<file path="src/rtl/ps2_dev_tx.sv">
// rtl/ps2_dev_tx.sv - PS/2 device-side byte transmitter with host-inhibit retry
// Ports: clk, rst_n           - system clock, synchronous active-low reset
//        tx_data/tx_valid/tx_ready - byte request handshake
//        ps2_clk_i            - raw PS/2 clock line (asynchronous)
//        ps2_clk_oe/ps2_data_oe - open-drain pull-low enables
//        tx_done/tx_abort     - one-cycle frame-complete / inhibit-abort pulses
module ps2_dev_tx #(
  parameter int HALF_PERIOD      = 4000,
  parameter int IDLE_HIGH_CYCLES = 5000,
  parameter int GAP_CYCLES       = 2000
) (
  input  logic       clk,
  input  logic       rst_n,
  input  logic [7:0] tx_data,
  input  logic       tx_valid,
  output logic       tx_ready,
  input  logic       ps2_clk_i,
  output logic       ps2_clk_oe,
  output logic       ps2_data_oe,
  output logic       tx_done,
  output logic       tx_abort
);

  localparam int MAX_AB  = (HALF_PERIOD > IDLE_HIGH_CYCLES) ? HALF_PERIOD : IDLE_HIGH_CYCLES;
  localparam int MAX_CNT = (MAX_AB > GAP_CYCLES) ? MAX_AB : GAP_CYCLES;
  localparam int CW      = $clog2(MAX_CNT + 1);

  typedef enum logic [2:0] {
    IDLE, WAIT_BUS, SETUP, LOW, TAIL, GAP, ABORT
  } state_t;

  state_t        state, state_n;
  logic [CW-1:0] cnt, cnt_n;
  logic [3:0]    k, k_n;
  logic [7:0]    data_q, data_n;
  logic          parity_q, parity_n;
  logic          done_q, done_n;
  logic          clk_s1, clk_s;
  logic [10:0]   frame;

  // Frame as driven on the wire, index = bit position k.
  assign frame = {1'b1, parity_q, data_q, 1'b0};

  always_ff @(posedge clk) begin
    if (!rst_n) begin
      state    <= IDLE;
      cnt      <= '0;
      k        <= '0;
      data_q   <= '0;
      parity_q <= 1'b0;
      done_q   <= 1'b0;
      clk_s1   <= 1'b1;
      clk_s    <= 1'b1;
    end else begin
      state    <= state_n;
      cnt      <= cnt_n;
      k        <= k_n;
      data_q   <= data_n;
      parity_q <= parity_n;
      done_q   <= done_n;
      clk_s1   <= ps2_clk_i;
      clk_s    <= clk_s1;
    end
  end

  always_comb begin
    state_n     = state;
    cnt_n       = cnt;
    k_n         = k;
    data_n      = data_q;
    parity_n    = parity_q;
    done_n      = 1'b0;
    tx_ready    = 1'b0;
    ps2_clk_oe  = 1'b0;
    ps2_data_oe = 1'b0;
    tx_abort    = 1'b0;
    tx_done     = done_q;

    case (state)
      IDLE: begin
        tx_ready = 1'b1;
        cnt_n    = '0;
        if (tx_valid) begin
          data_n   = tx_data;
          parity_n = ~^tx_data;
          state_n  = WAIT_BUS;
        end
      end
      WAIT_BUS: begin
        // Any low sample restarts the idle-high qualification.
        if (!clk_s) begin
          cnt_n = '0;
        end else if (cnt == CW'(IDLE_HIGH_CYCLES - 1)) begin
          cnt_n   = '0;
          k_n     = '0;
          state_n = SETUP;
        end else begin
          cnt_n = cnt + 1'b1;
        end
      end
      SETUP: begin
        ps2_data_oe = ~frame[k];
        if (cnt == CW'(HALF_PERIOD - 1)) begin
          cnt_n = '0;
          // The start bit carries no inhibit check; later bits abort if the
          // host is holding the released clock low.
          if (k != 4'd0 && !clk_s) state_n = ABORT;
          else                     state_n = LOW;
        end else begin
          cnt_n = cnt + 1'b1;
        end
      end
      LOW: begin
        ps2_clk_oe  = 1'b1;
        ps2_data_oe = ~frame[k];
        if (cnt == CW'(HALF_PERIOD - 1)) begin
          cnt_n = '0;
          if (k == 4'd10) begin
            state_n = TAIL;
          end else begin
            k_n     = k + 4'd1;
            state_n = SETUP;
          end
        end else begin
          cnt_n = cnt + 1'b1;
        end
      end
      TAIL: begin
        if (cnt == CW'(HALF_PERIOD - 1)) begin
          cnt_n   = '0;
          done_n  = 1'b1;
          state_n = GAP;
        end else begin
          cnt_n = cnt + 1'b1;
        end
      end
      GAP: begin
        if (cnt == CW'(GAP_CYCLES - 1)) begin
          cnt_n   = '0;
          state_n = IDLE;
        end else begin
          cnt_n = cnt + 1'b1;
        end
      end
      ABORT: begin
        // Latched byte is kept so the frame restarts from the start bit.
        tx_abort = 1'b1;
        cnt_n    = '0;
        state_n  = WAIT_BUS;
      end
      default: begin
        cnt_n   = '0;
        state_n = IDLE;
      end
    endcase
  end

endmodule

</file>
<file path="config.mk">
export PLATFORM = ihp-sg13g2
export DESIGN_NAME = ps2_dev_tx
export DESIGN_NICKNAME = d
export VERILOG_FILES = /design/src/rtl/ps2_dev_tx.sv
export SDC_FILE = /design/constraint.sdc
export NUM_CORES = 1
export LEC_CHECK = 0
export ABC_AREA = 1
export BUFFER_PORTS_ARGS = -buffer_cell sg13g2_buf_4
export CORE_MARGIN = 20
export CORE_UTILIZATION = 50
export DETAILED_ROUTE_END_ITERATION = 16
export PLACE_DENSITY_LB_ADDON = 0.25
export SYNTH_ARGS = -nofsm -noshare
export SYNTH_HDL_FRONTEND = slang
export SYNTH_SLANG_ARGS = --single-unit
</file>
<file path="constraint.sdc">
create_clock -name clk -period 1.4 [get_ports clk]
set_input_delay 0.07 -clock clk [delete_from_list [all_inputs] [get_ports clk]]
set_output_delay 0.07 -clock clk [all_outputs]
set_load 0.02 [all_outputs]
</file>
==> results of run 1 <==
[synthesized netlist by cell type (3+ instances only)]
library cell	count	share of area, %
a21oi_1	20	5.3
nor3_2	3	1.4
inv_2	4	0.84
nand2_2	6	1.9
o21ai_1	14	3.7
buf_1	3	0.63
nor4_1	4	1.3
nor3_1	11	2.9
dfrbpq_1	32	46
inv_1	27	4.3
nand2_1	31	6.5
nor2_2	8	2.5
nor2b_1	7	1.8
nor2_1	31	6.5
inv_4	3	0.95
nand2b_1	5	1.3
xnor2_1	8	3.4
nand3_1	15	4.0
[worst paths after layout]
kind	startpoint	endpoint	slack, ns	depth (start not counted)
min reg2reg	clk_s1$_SDFF_PN1_	clk_s$_SDFF_PN1_	0.27	1
max	k[0]$_SDFFE_PN0P_	ps2_data_oe	0.16	7
min	rst_n	data_q[0]$_SDFFE_PN0P_	0.03	3
max reg2reg	cnt[0]$_SDFF_PN0_	state[0]$_SDFFE_PN0P_	0.22	9
[critical path: cells and delay by family, from the launching register on]
kind,cells,cell delay (ns)
buffers and inverters,2,0.25
AO/OA/AOI/OAI,2,0.09
AND/OR/NAND/NOR,3,0.35
flip-flops,1,0.26
[cell type report]
| cell class | count | area [µm²] | area share (%) |
|---|---|---|---|
| clock buffers | 9 | 131 | 3.22 |
| inverters | 34 | 209 | 5.14 |
| flip-flops and latches | 32 | 1570 | 38.6 |
| tie cells | 32 | 232 | 5.72 |
| multi-input cells | 176 | 1640 | 40.3 |
| repair buffers | 22 | 285 | 7.02 |
[registers in the layout, indices dropped and copies added (netlist names)]
register / cells
cnt: 13
data_q: 8
k: 4
state: 3
clk_s: 1
clk_s1: 1
parity_q: 1
tx_done: 1
[where the power goes]
part,switching [µW],internal (µW),total (µW)
registers,59.4,1390,1450
clock network,201,234,435
logic,341,220,561
[what timing repair did]
| action | 4_1_cts | 5_1_grt |
|---|---|---|
| endpoints found under the hold margin | 1 | 0 |
| hold buffers | 1 | 0 |
| gates resized for setup | 0 | 1 |
| endpoints found under the setup margin | 0 | 1 |
[logic make-up (layout without fill, tap and decap cells)]
group,count (synthesis),count (layout),share of synthesized area [%]
buffers and inverters,37,65,6.70
other,1,32,0.211
xor gates and xnor gates,10,10,4.22
DFF,32,32,45.6
and+or+nand+nor,126,126,31.9
AOI/OAI and AO/OA,40,40,11.4
[per-stage QoR]
stage / setup WS (ns) / std cells / total power [µW]
after global placement: 0.240 / 295 / 2010
after detailed placement: 0.243 / 295 / 2020
after CTS: 0.0903 / 305 / 2460
after floorplan: 0.257 / 277 / 1850
final: 0.165 / 305 / 2450
after global routing: 0.0688 / 305 / 2570
[placed cells by master (no fill, tap or decap)]
cell           count
nand3_1           15
a21oi_1           20
a21o_1             2
inv_1             27
inv_4              3
xnor2_1            8
nand2b_1           5
and2_1             1
o21ai_1           14
nand4_1            2
nor3_2             3
xor2_1             2
nand2_2            7
tiehi             32
and3_1             1
buf_4             25
nor2b_1            7
nor4_1             4
nor2_2             8
dlygate4sd3_1      1
dfrbpq_1          32
nor2_1            31
a21oi_2            2
a221oi_1           2
nand3b_1           1
nand2_1           30
buf_1              5
inv_2              4
nor3_1            11
[per-layer routing]
layer	vias up	GRT usage (%)
Metal1	911	-
Metal5	-	0
Metal3	29	8.38
Metal2	689	14.0
Metal4	2	0
==> impl_results.md, run 1 <==
- Slew headroom: between 80% and 90%
- TritonCTS buffer count: 9
- # Post-CTS Setup Buffers: 0
- Worst-margin pin slew: between 0.2 and 0.3 ns
- Mapped Cells: between 200 and 250
- TritonRoute pass-1 iters: 4
- Max clock buf depth: 2
- CP endpoint kind: output port
- Initial antenna violation count: 0
- Dominant synthesized flop cell: dfrbpq_1
- Final wirelength: between 5 and 6 mm
- Slew Viols, Final: 0
- P_leak: approximately 0.17 µW
- Post-Route Setup TNS: 0 ns
- CTS root buffer: buf_4
- Die height: about 120 µm
- Filler cell count: between 300 and 400
- Tap Cells: 0
- Wirelength per Cell: 18.0 µm
- Final setup violation count: 0
- Synthesized area: 3440 µm²
- Final Instance Area: 4060 µm²
- Outcome: finished, final reports clean
- Synth-to-Final Area Change: 18.1%
- Largest net degree at the start of global routing: 9
- TritonCTS clock tree: done
- Max-fanout violation count: 0
- Drc violations: 0
- DP Area: between 3000 and 4000 µm²
- Vias in the first global route: between 1,500 and 2,000
- CTS Sinks: 32
- Highest Signal Layer: Metal5
- DR vias: between 1,500 and 2,000
- Num rows: 21
- Clk slew on worst S/H paths: 0.04 ns
- WHS: 0.0258 ns
- Die ar.: ~15,000 µm²
- Gpl congestion: between 0.5 and 0.6
- Nets: between 300 and 400
- CP max stage cell: dfrbpq_1
- Worst-skew pair later-pin latency: about 0.22 ns
- Layout cell share with drive strength beyond 1: roughly 17%
- DR iter-0 viols: 44
- Worst path cell trace: nand2_2, inv_1, nor3_1, o21ai_1, a21oi_1, nor4_1, buf_4
- Number of port buffers: 16
- Vias/cell: around 5.3
- Sequential area share after synthesis: between 40% and 50%
- Hpwl dp: ~4.4 mm
- Max-Cap Viols: 0
- Distinct cells, synth: 27
- Final hold vios: 0
- Tmin final: roughly 1.2 ns
- Register bit count reported by yosys: 32
- CTS H-tree lvls: 3
- Post-Route Skew: around 0.0035 ns
- VDD IR max: approximately 0.01 V
- Critical Path Max Stage Delay: approximately 0.26 ns
- Fmax: 0.810 GHz
- Antenna-violating nets left: 0
- Startpoint types: flop
- I/O Pins: 17
- Tightest Hold Check Type: in2reg
- Pwr dens: around 600 nW/µm²
- Synth warn: 1
- Period utilization: 88.2%
- Critical path data required time: 1.33 ns
- N_diodes: 0
- Global-route wire length before repair: slightly above 9 mm
- Starting density of the core: between 50% and 60%
- Wire length on Metal2: 2.91 mm
- CP max FO: 7
- WL Metal3: between 2 and 2.5 mm
- GRT Overall Usage: ~5.4%
- Core area: around 6600 µm²
- Die Wd: ~120 µm
- Classification of the worst setup path: reg2out
- Arr. time, crit path: about 1.2 ns
- Overflow after GRT: 0
- Synthesized area per cell: approximately 14 µm²
- Post-layout util: around three fifths
- RSZ-0062 raised after global routing: no
- DR WL Metal4: around 150 µm
Power figures use the tool's default switching activity.
==> run 2: changes to the inputs <==
clock period = 1.6 ns   (was 1.4 ns; I/O delays follow)
==> run 2 against run 1 <==
Sequential power shrank 12%. Power is 12% lower. Clock-buffer cell count unchanged. Critical path depth stayed put. Clock skew grew 0.0027 ns. Combinational power fell by 11%. Clock power down 12%. Utilization fell by 0.055 points.
==> impl_results.md, run 2 (same netlist as run 1, synthesis figures left out) <==
- DR vias: 1,646
- N_diodes: 0
- Slew headroom: about 88%
- Die Wd: 123 µm
- Startpoint types: flop
- Classification of the worst setup path: reg2out
- Antenna-violating nets left: 0
- GRT Overall Usage: around 5.6%
- CTS H-tree lvls: 3
- Hpwl dp: 4.62 mm
- Most used routing layer: Metal2
- Metal3 GRT Util: under 10%
- P_leak: 0.169 µW
- I/O Pins: 17
- TritonRoute pass-1 iters: 4
- Num rows: 21
- CTS root buffer: buf_4
- Vias in the first global route: 1,717
- Largest register FFs: 13
- Largest regs: cnt x13, data_q x8, k x4
- Max-Cap Viols: 0
- Most frequent cells in the layout: 32 x dfrbpq_1, 32 x tiehi, 31 x nor2_1, 31 x nand2_1, 27 x inv_1
- Worst path cell trace: nand2_1, inv_1, nor3_1, o21ai_1, a21oi_1, nor4_1, buf_4
- Post-Route Skew: between 0.006 and 0.007 ns
- Critical Path Max Stage Delay: about 0.26 ns
- CP endpoint kind: output port
- Critical path buffers and inverters: 2
- Pwr dens: between 500 and 600 nW/µm²
- Filler cell count: approximately 380
- Tmin final: between 1 and 1.5 ns
- Die ar.: between 15,000 and 20,000 µm²
- Slew Viols, Final: 0
- Starting density of the core: 52.5%
- Tightest Hold Check Type: in2reg
- Max clock buf depth: 2
- # Post-CTS Setup Buffers: 0
- Global-route wire length before repair: 9.48 mm
- Metal4 Use GR: less than 1%
- Post-Route Setup TNS: 0 ns
- Number of port buffers: 16
- CP max FO: 7
- Wirelength per Cell: 18.3 µm
- Max-fanout violation count: 0
- RSZ-0062 raised after global routing: no
- Crit path max-delay family: simple AND/OR/NAND/NOR gates
- Final hold vios: 0
- Arr. time, crit path: approximately 1.3 ns
- Worst-skew pair later-pin latency: ~0.23 ns
- Critical path data required time: roughly 1.5 ns
- Drc violations: 0
- TritonCTS buffer count: 9
- CTS Sinks: 32
- Core area: approximately 6600 µm²
- Outcome: finished, final reports clean
- DR iter-0 viols: 60
- Final wirelength: between 5 and 6 mm
- Nets: between 300 and 400
- Clk slew on worst S/H paths: around 0.040 ns
- CP max stage cell: dfrbpq_1
- Tap Cells: 0
- Post-layout util: roughly three fifths
- Period utilization: approximately 86%
- Gpl congestion: between 0.5 and 0.6
- Worst-margin pin slew: roughly 0.31 ns
- Overflow after GRT: 0
- Metal2 Use GR: between 10% and 20%
- Biggest register: cnt
- Layout cell share with drive strength beyond 1: between 15 and 20%
- TritonCTS clock tree: done
- Final setup violation count: 0
- Die height: approximately 120 µm
- Initial antenna violation count: 0
- Vias/cell: 5.40
- Synth-to-Final Area Change: 18.0%
- VDD IR max: between 0.006 and 0.007 V
- Fmax: 0.727 GHz
- Largest net degree at the start of global routing: 9
[run 2: repair_timing]
item                                   CTS  global route
hold buffers                             0             1
gates resized for setup                  0             0
endpoints found under the hold margin    0             1
[run 2: final cells by class]
type	instances	area (µm²)	share of cell area, %
Multi-Input combinational cell	176	1630	40.3
Sequential cell	32	1570	38.6
Timing Repair Buffer	22	285	7.02
Tie cell	32	232	5.72
Inverter	34	209	5.14
Clock buffer	9	131	3.22
[run 2: worst min-delay path, cell delays in order]
cell and delay [ns]:
buf_4 0.08, o21ai_1 0.04, a21oi_1 0.03
[run 2: where the power goes]
part | switching [µW] | total (µW) | internal (µW)
combinational | 305 | 498 | 192
sequential | 50.0 | 1270 | 1220
clock | 179 | 384 | 205
[run 2: worst paths after layout]
kind,from,to,slack (ns),depth (start not counted)
worst min-delay path,rst_n,data_q[3]$_SDFFE_PN0P_,0.04,3
worst min register to register,clk_s1$_SDFF_PN1_,clk_s$_SDFF_PN1_,0.27,1
worst max register to register,state[0]$_SDFFE_PN0P_,cnt[11]$_SDFF_PN0_,0.38,7
worst max-delay path,k[0]$_SDFFE_PN0P_,ps2_data_oe,0.22,7
[run 2: routing by layer]
metal | routed length [µm] | vias up
Metal1 | - | 912
Metal2 | 2900 | 708
Metal3 | 2580 | 26
Metal4 | 111 | 0
Metal5 | 0 | -
[run 2: stage by stage]
step / setup WS, ns / hold slack, ns / std cells / area, µm² / power [µW]
6_report: 0.224 / 0.0378 / 305 / 4060 / 2150
5_1_grt: 0.130 / 0.0319 / 305 / 4060 / 2250
4_1_cts: 0.231 / 0.00497 / 304 / 4040 / 2160
3_5_place_dp: 0.407 / 0.245 / 295 / 3910 / 1770
3_3_place_gp: 0.436 / 0.239 / 295 / 3910 / 1760
2_1_floorplan: 0.457 / 0.177 / 277 / 3660 / 1620
==> run 3: changes to the inputs <==
ABC_AREA = default   (was 1)
==> run 3 against run 2 <==
Utilization fell by 0.44 points. Sequential power fell by 3%. Die area rose by 2.7%. First-iteration DRC count fell by 10%. Non-clock buffer count rose by 8. Register-to-register slack got worse by 0.13 ns. Sequential share of layout area fell by 0.39 points. Largest cell class unchanged. Clock skew rose by 0.00068 ns. Clock-buffer cell count did not move.
==> impl_results.md, run 3 <==
- Outcome: finished, final reports clean
- Mapped Cells: about 230
- Most used routing layer: Metal2
- Starting density of the core: 53.6%
- Synth-to-Final Area Change: 14.7%
- CP max FO: 6
- Share of total power in combinational logic: roughly a quarter
- Drc violations: 0
- Die ar.: 15,500 µm²
- Final setup violation count: 0
- WHS: between 0.02 and 0.025 ns
- Antenna-violating nets left: 0
- CTS Sinks: 32
- Crit path max-delay family: buffers and inverters
- GRT Overall Usage: roughly 5.6%
- Largest family of logic cells by synthesized area: simple AND/OR/NAND/NOR gates
- Worst-skew pair later-pin latency: between 0.2 and 0.25 ns
- Post-synth top area share: approximately 44%
- TritonCTS buffer count: 9
- Pwr dens: roughly 520 nW/µm²
- VDD IR max: between 0.005 and 0.006 V
- Most common cell in the synthesized netlist: dfrbpq_1
- Hold Path Stages: 2
- Die height: around 120 µm
- Clock Power Share: between 10% and 20%
- # Post-CTS Setup Buffers: 0
- Max-fanout violation count: 0
- Critical Path Max Stage Delay: 0.26 ns
- Critical path buffers and inverters: 2
- P_leak: approximately 0.18 µW
- DP Area: between 3000 and 4000 µm²
- Largest register FFs: 13
- Max-Cap Viols: 0
- Register bit count reported by yosys: 32
- Post-synthesis mux area share: under 10%
- Die Wd: between 100 and 150 µm
- Slew Viols, Final: 0
- Final Instance Area: 4100 µm²
- Biggest register: cnt
- Nets: ~310
- Metal2 Use GR: 13.3%
- Most frequent cells in the layout: 32 x dfrbpq_1, 32 x tiehi, 28 x nand2_1, 25 x buf_4, 20 x nor2_1
- Worst path cell trace: buf_1, mux4_1, nor2b_1, nor3_1, a21oi_1, and2_1, buf_4
- Hpwl dp: between 4 and 5 mm
- Distinct cells, synth: 30
- Layout cell share with drive strength beyond 1: under 10%
- Setup crit start: k[0]$_SDFFE_PN0P_
- Worst-margin pin slew: approximately 0.36 ns
- XOR/XNOR share of the synthesized area: between 7 and 8%
- Final hold vios: 0
- Cts repair resizes: 0
- Simple-Gate Fraction of Synth Area: approximately 29%
- Hold buffers post-CTS: 0
- Core area: between 6000 and 7000 µm²
- Hold Path Sink: clk_s1$_SDFF_PN1_
- Synth cell count leaders: 32 x dfrbpq_1, 28 x nand2_1, 20 x nor2_1, 16 x a21oi_1
- Vias/cell: ~5.8
- Metal4 Use GR: less than 1%
- DR iter-0 viols: 54
- Overflow after GRT: 0
- Synthesized area per cell: around 15 µm²
- Post-Route Skew: just under 0.007 ns
- Critical R2R Launch: cnt[8]$_SDFF_PN0_
- Classification of the worst setup path: reg2out
- Clk slew on worst S/H paths: ~0.040 ns
- I/O Pins: 17
- N_diodes: 0
- Largest cells by area after synthesis: dfrbpq_1 44%, nand2_1 5.7%, xnor2_1 4.9%
- Tap Cells: 0
- Synthesized area: approximately 3600 µm²
- CP max stage cell: mux4_1
- Tmin final: 1.35 ns
- Worst Min Path Start: ps2_clk_i
- Metal3 GRT Util: a little under a tenth
- Final wirelength: between 5 and 6 mm
- Max clock buf depth: 2
- Fmax: roughly 0.74 GHz
- Tightest Hold Check Type: in2reg
- Switching share of power: between 20% and 30%
- CP endpoint kind: output port
- Number of port buffers: 16
- RSZ-0062 raised after global routing: no
- CTS root buffer: buf_4
- Dominant synthesized flop cell: dfrbpq_1
- TritonRoute pass-1 iters: 4
- Period utilization: 84.6%
- Vias in the first global route: about 1,700
- Largest regs: cnt x13, data_q x8, k x4
- Post-synthesis compound-gate area fraction: ~11%
- Total power: approximately 2100 µW
- Post-Route Setup TNS: 0 ns
- Slew headroom: between 80% and 90%
- Startpoint types: flop
- Critical path data required time: between 1.5 and 2 ns
- Sw Pwr: roughly 520 µW
- Reg2Reg Depth: 5
- Sequential area share after synthesis: a little over two fifths
- CTS H-tree lvls: 3
- Pint: ~1600 µW
- Wirelength per Cell: between 15 and 20 µm
- Synth warn: 1
- Reg2reg end: state[0]$_SDFFE_PN0P_
- Arr. time, crit path: around 1.3 ns
- Gpl congestion: a little under 0.5
- Post-layout util: approximately three fifths
- DR vias: 1,676
- Num rows: 21
- Cell taking the most area after synthesis: dfrbpq_1
- Initial antenna violation count: 0
- Largest net degree at the start of global routing: 9
- R2R setup slack: about 0.25 ns
- Seq pwr share: 57.5%
- TritonCTS clock tree: done
- Global-route wire length before repair: a little under 10 mm
-- run 3: cell count changes after synthesis, sizes merged, moves of 4 or more --
cell and change:
xnor2 +4, nand2 -9, nor3 -5, nor2 -19, nand2b +5, and2 +10, inv -25, a21oi -6
buf +10, xor2 +5
-- run 3: final cells by class --
cell class,count,area (µm²)
timing repair buffer,30,334
tie,32,232
sequential,32,1570
clock buffer,9,131
inverter,9,49.0
multi-input combinational,179,1790
fill,360,2570
-- run 3: logic make-up (layout without fill, tap and decap cells) --
| logic type | count (synthesis) | in the layout |
|---|---|---|
| multiplexers | 4 | 4 |
| AO/OA/AOI/OAI | 39 | 39 |
| XOR/XNOR | 19 | 19 |
| flip-flops | 32 | 32 |
| other | 1 | 32 |
| AND/OR/NAND/NOR | 117 | 117 |
| buffers and inverters | 22 | 48 |
-- run 3: power by group through the flow --
stage	Sequential, µW	Combinational [µW]	Clock, µW
final	1230	513	394
after global routing	1230	570	436
after CTS	1230	511	404
after detailed placement	1240	507	0
after global placement	1240	506	0
after floorplan	1220	403	0
-- run 3: per-layer routing --
layer	vias up	wire length, µm
Metal1	906	-
Metal2	736	2890
Metal3	34	2740
Metal4	0	180
Metal5	-	0
-- run 3: worst max path at each step --
stage	depth (start not counted)	endpoint	slack, ns
detailed placement	6	state[0]$_SDFFE_PN0P_	0.26
CTS	7	ps2_data_oe	0.24
floorplan	8	state[0]$_SDFFE_PN0P_	0.34
finish	7	ps2_data_oe	0.25
global route	6	state[0]$_SDFFE_PN0P_	0.10
global placement	5	state[0]$_SDFFE_PN0P_	0.31
-- run 3: per-stage QoR --
step / setup WS [ns] / std cells
6_report: 0.247 / 291
5_1_grt: 0.102 / 291
4_1_cts: 0.241 / 291
3_5_place_dp: 0.257 / 282
3_3_place_gp: 0.314 / 282
2_1_floorplan: 0.338 / 265
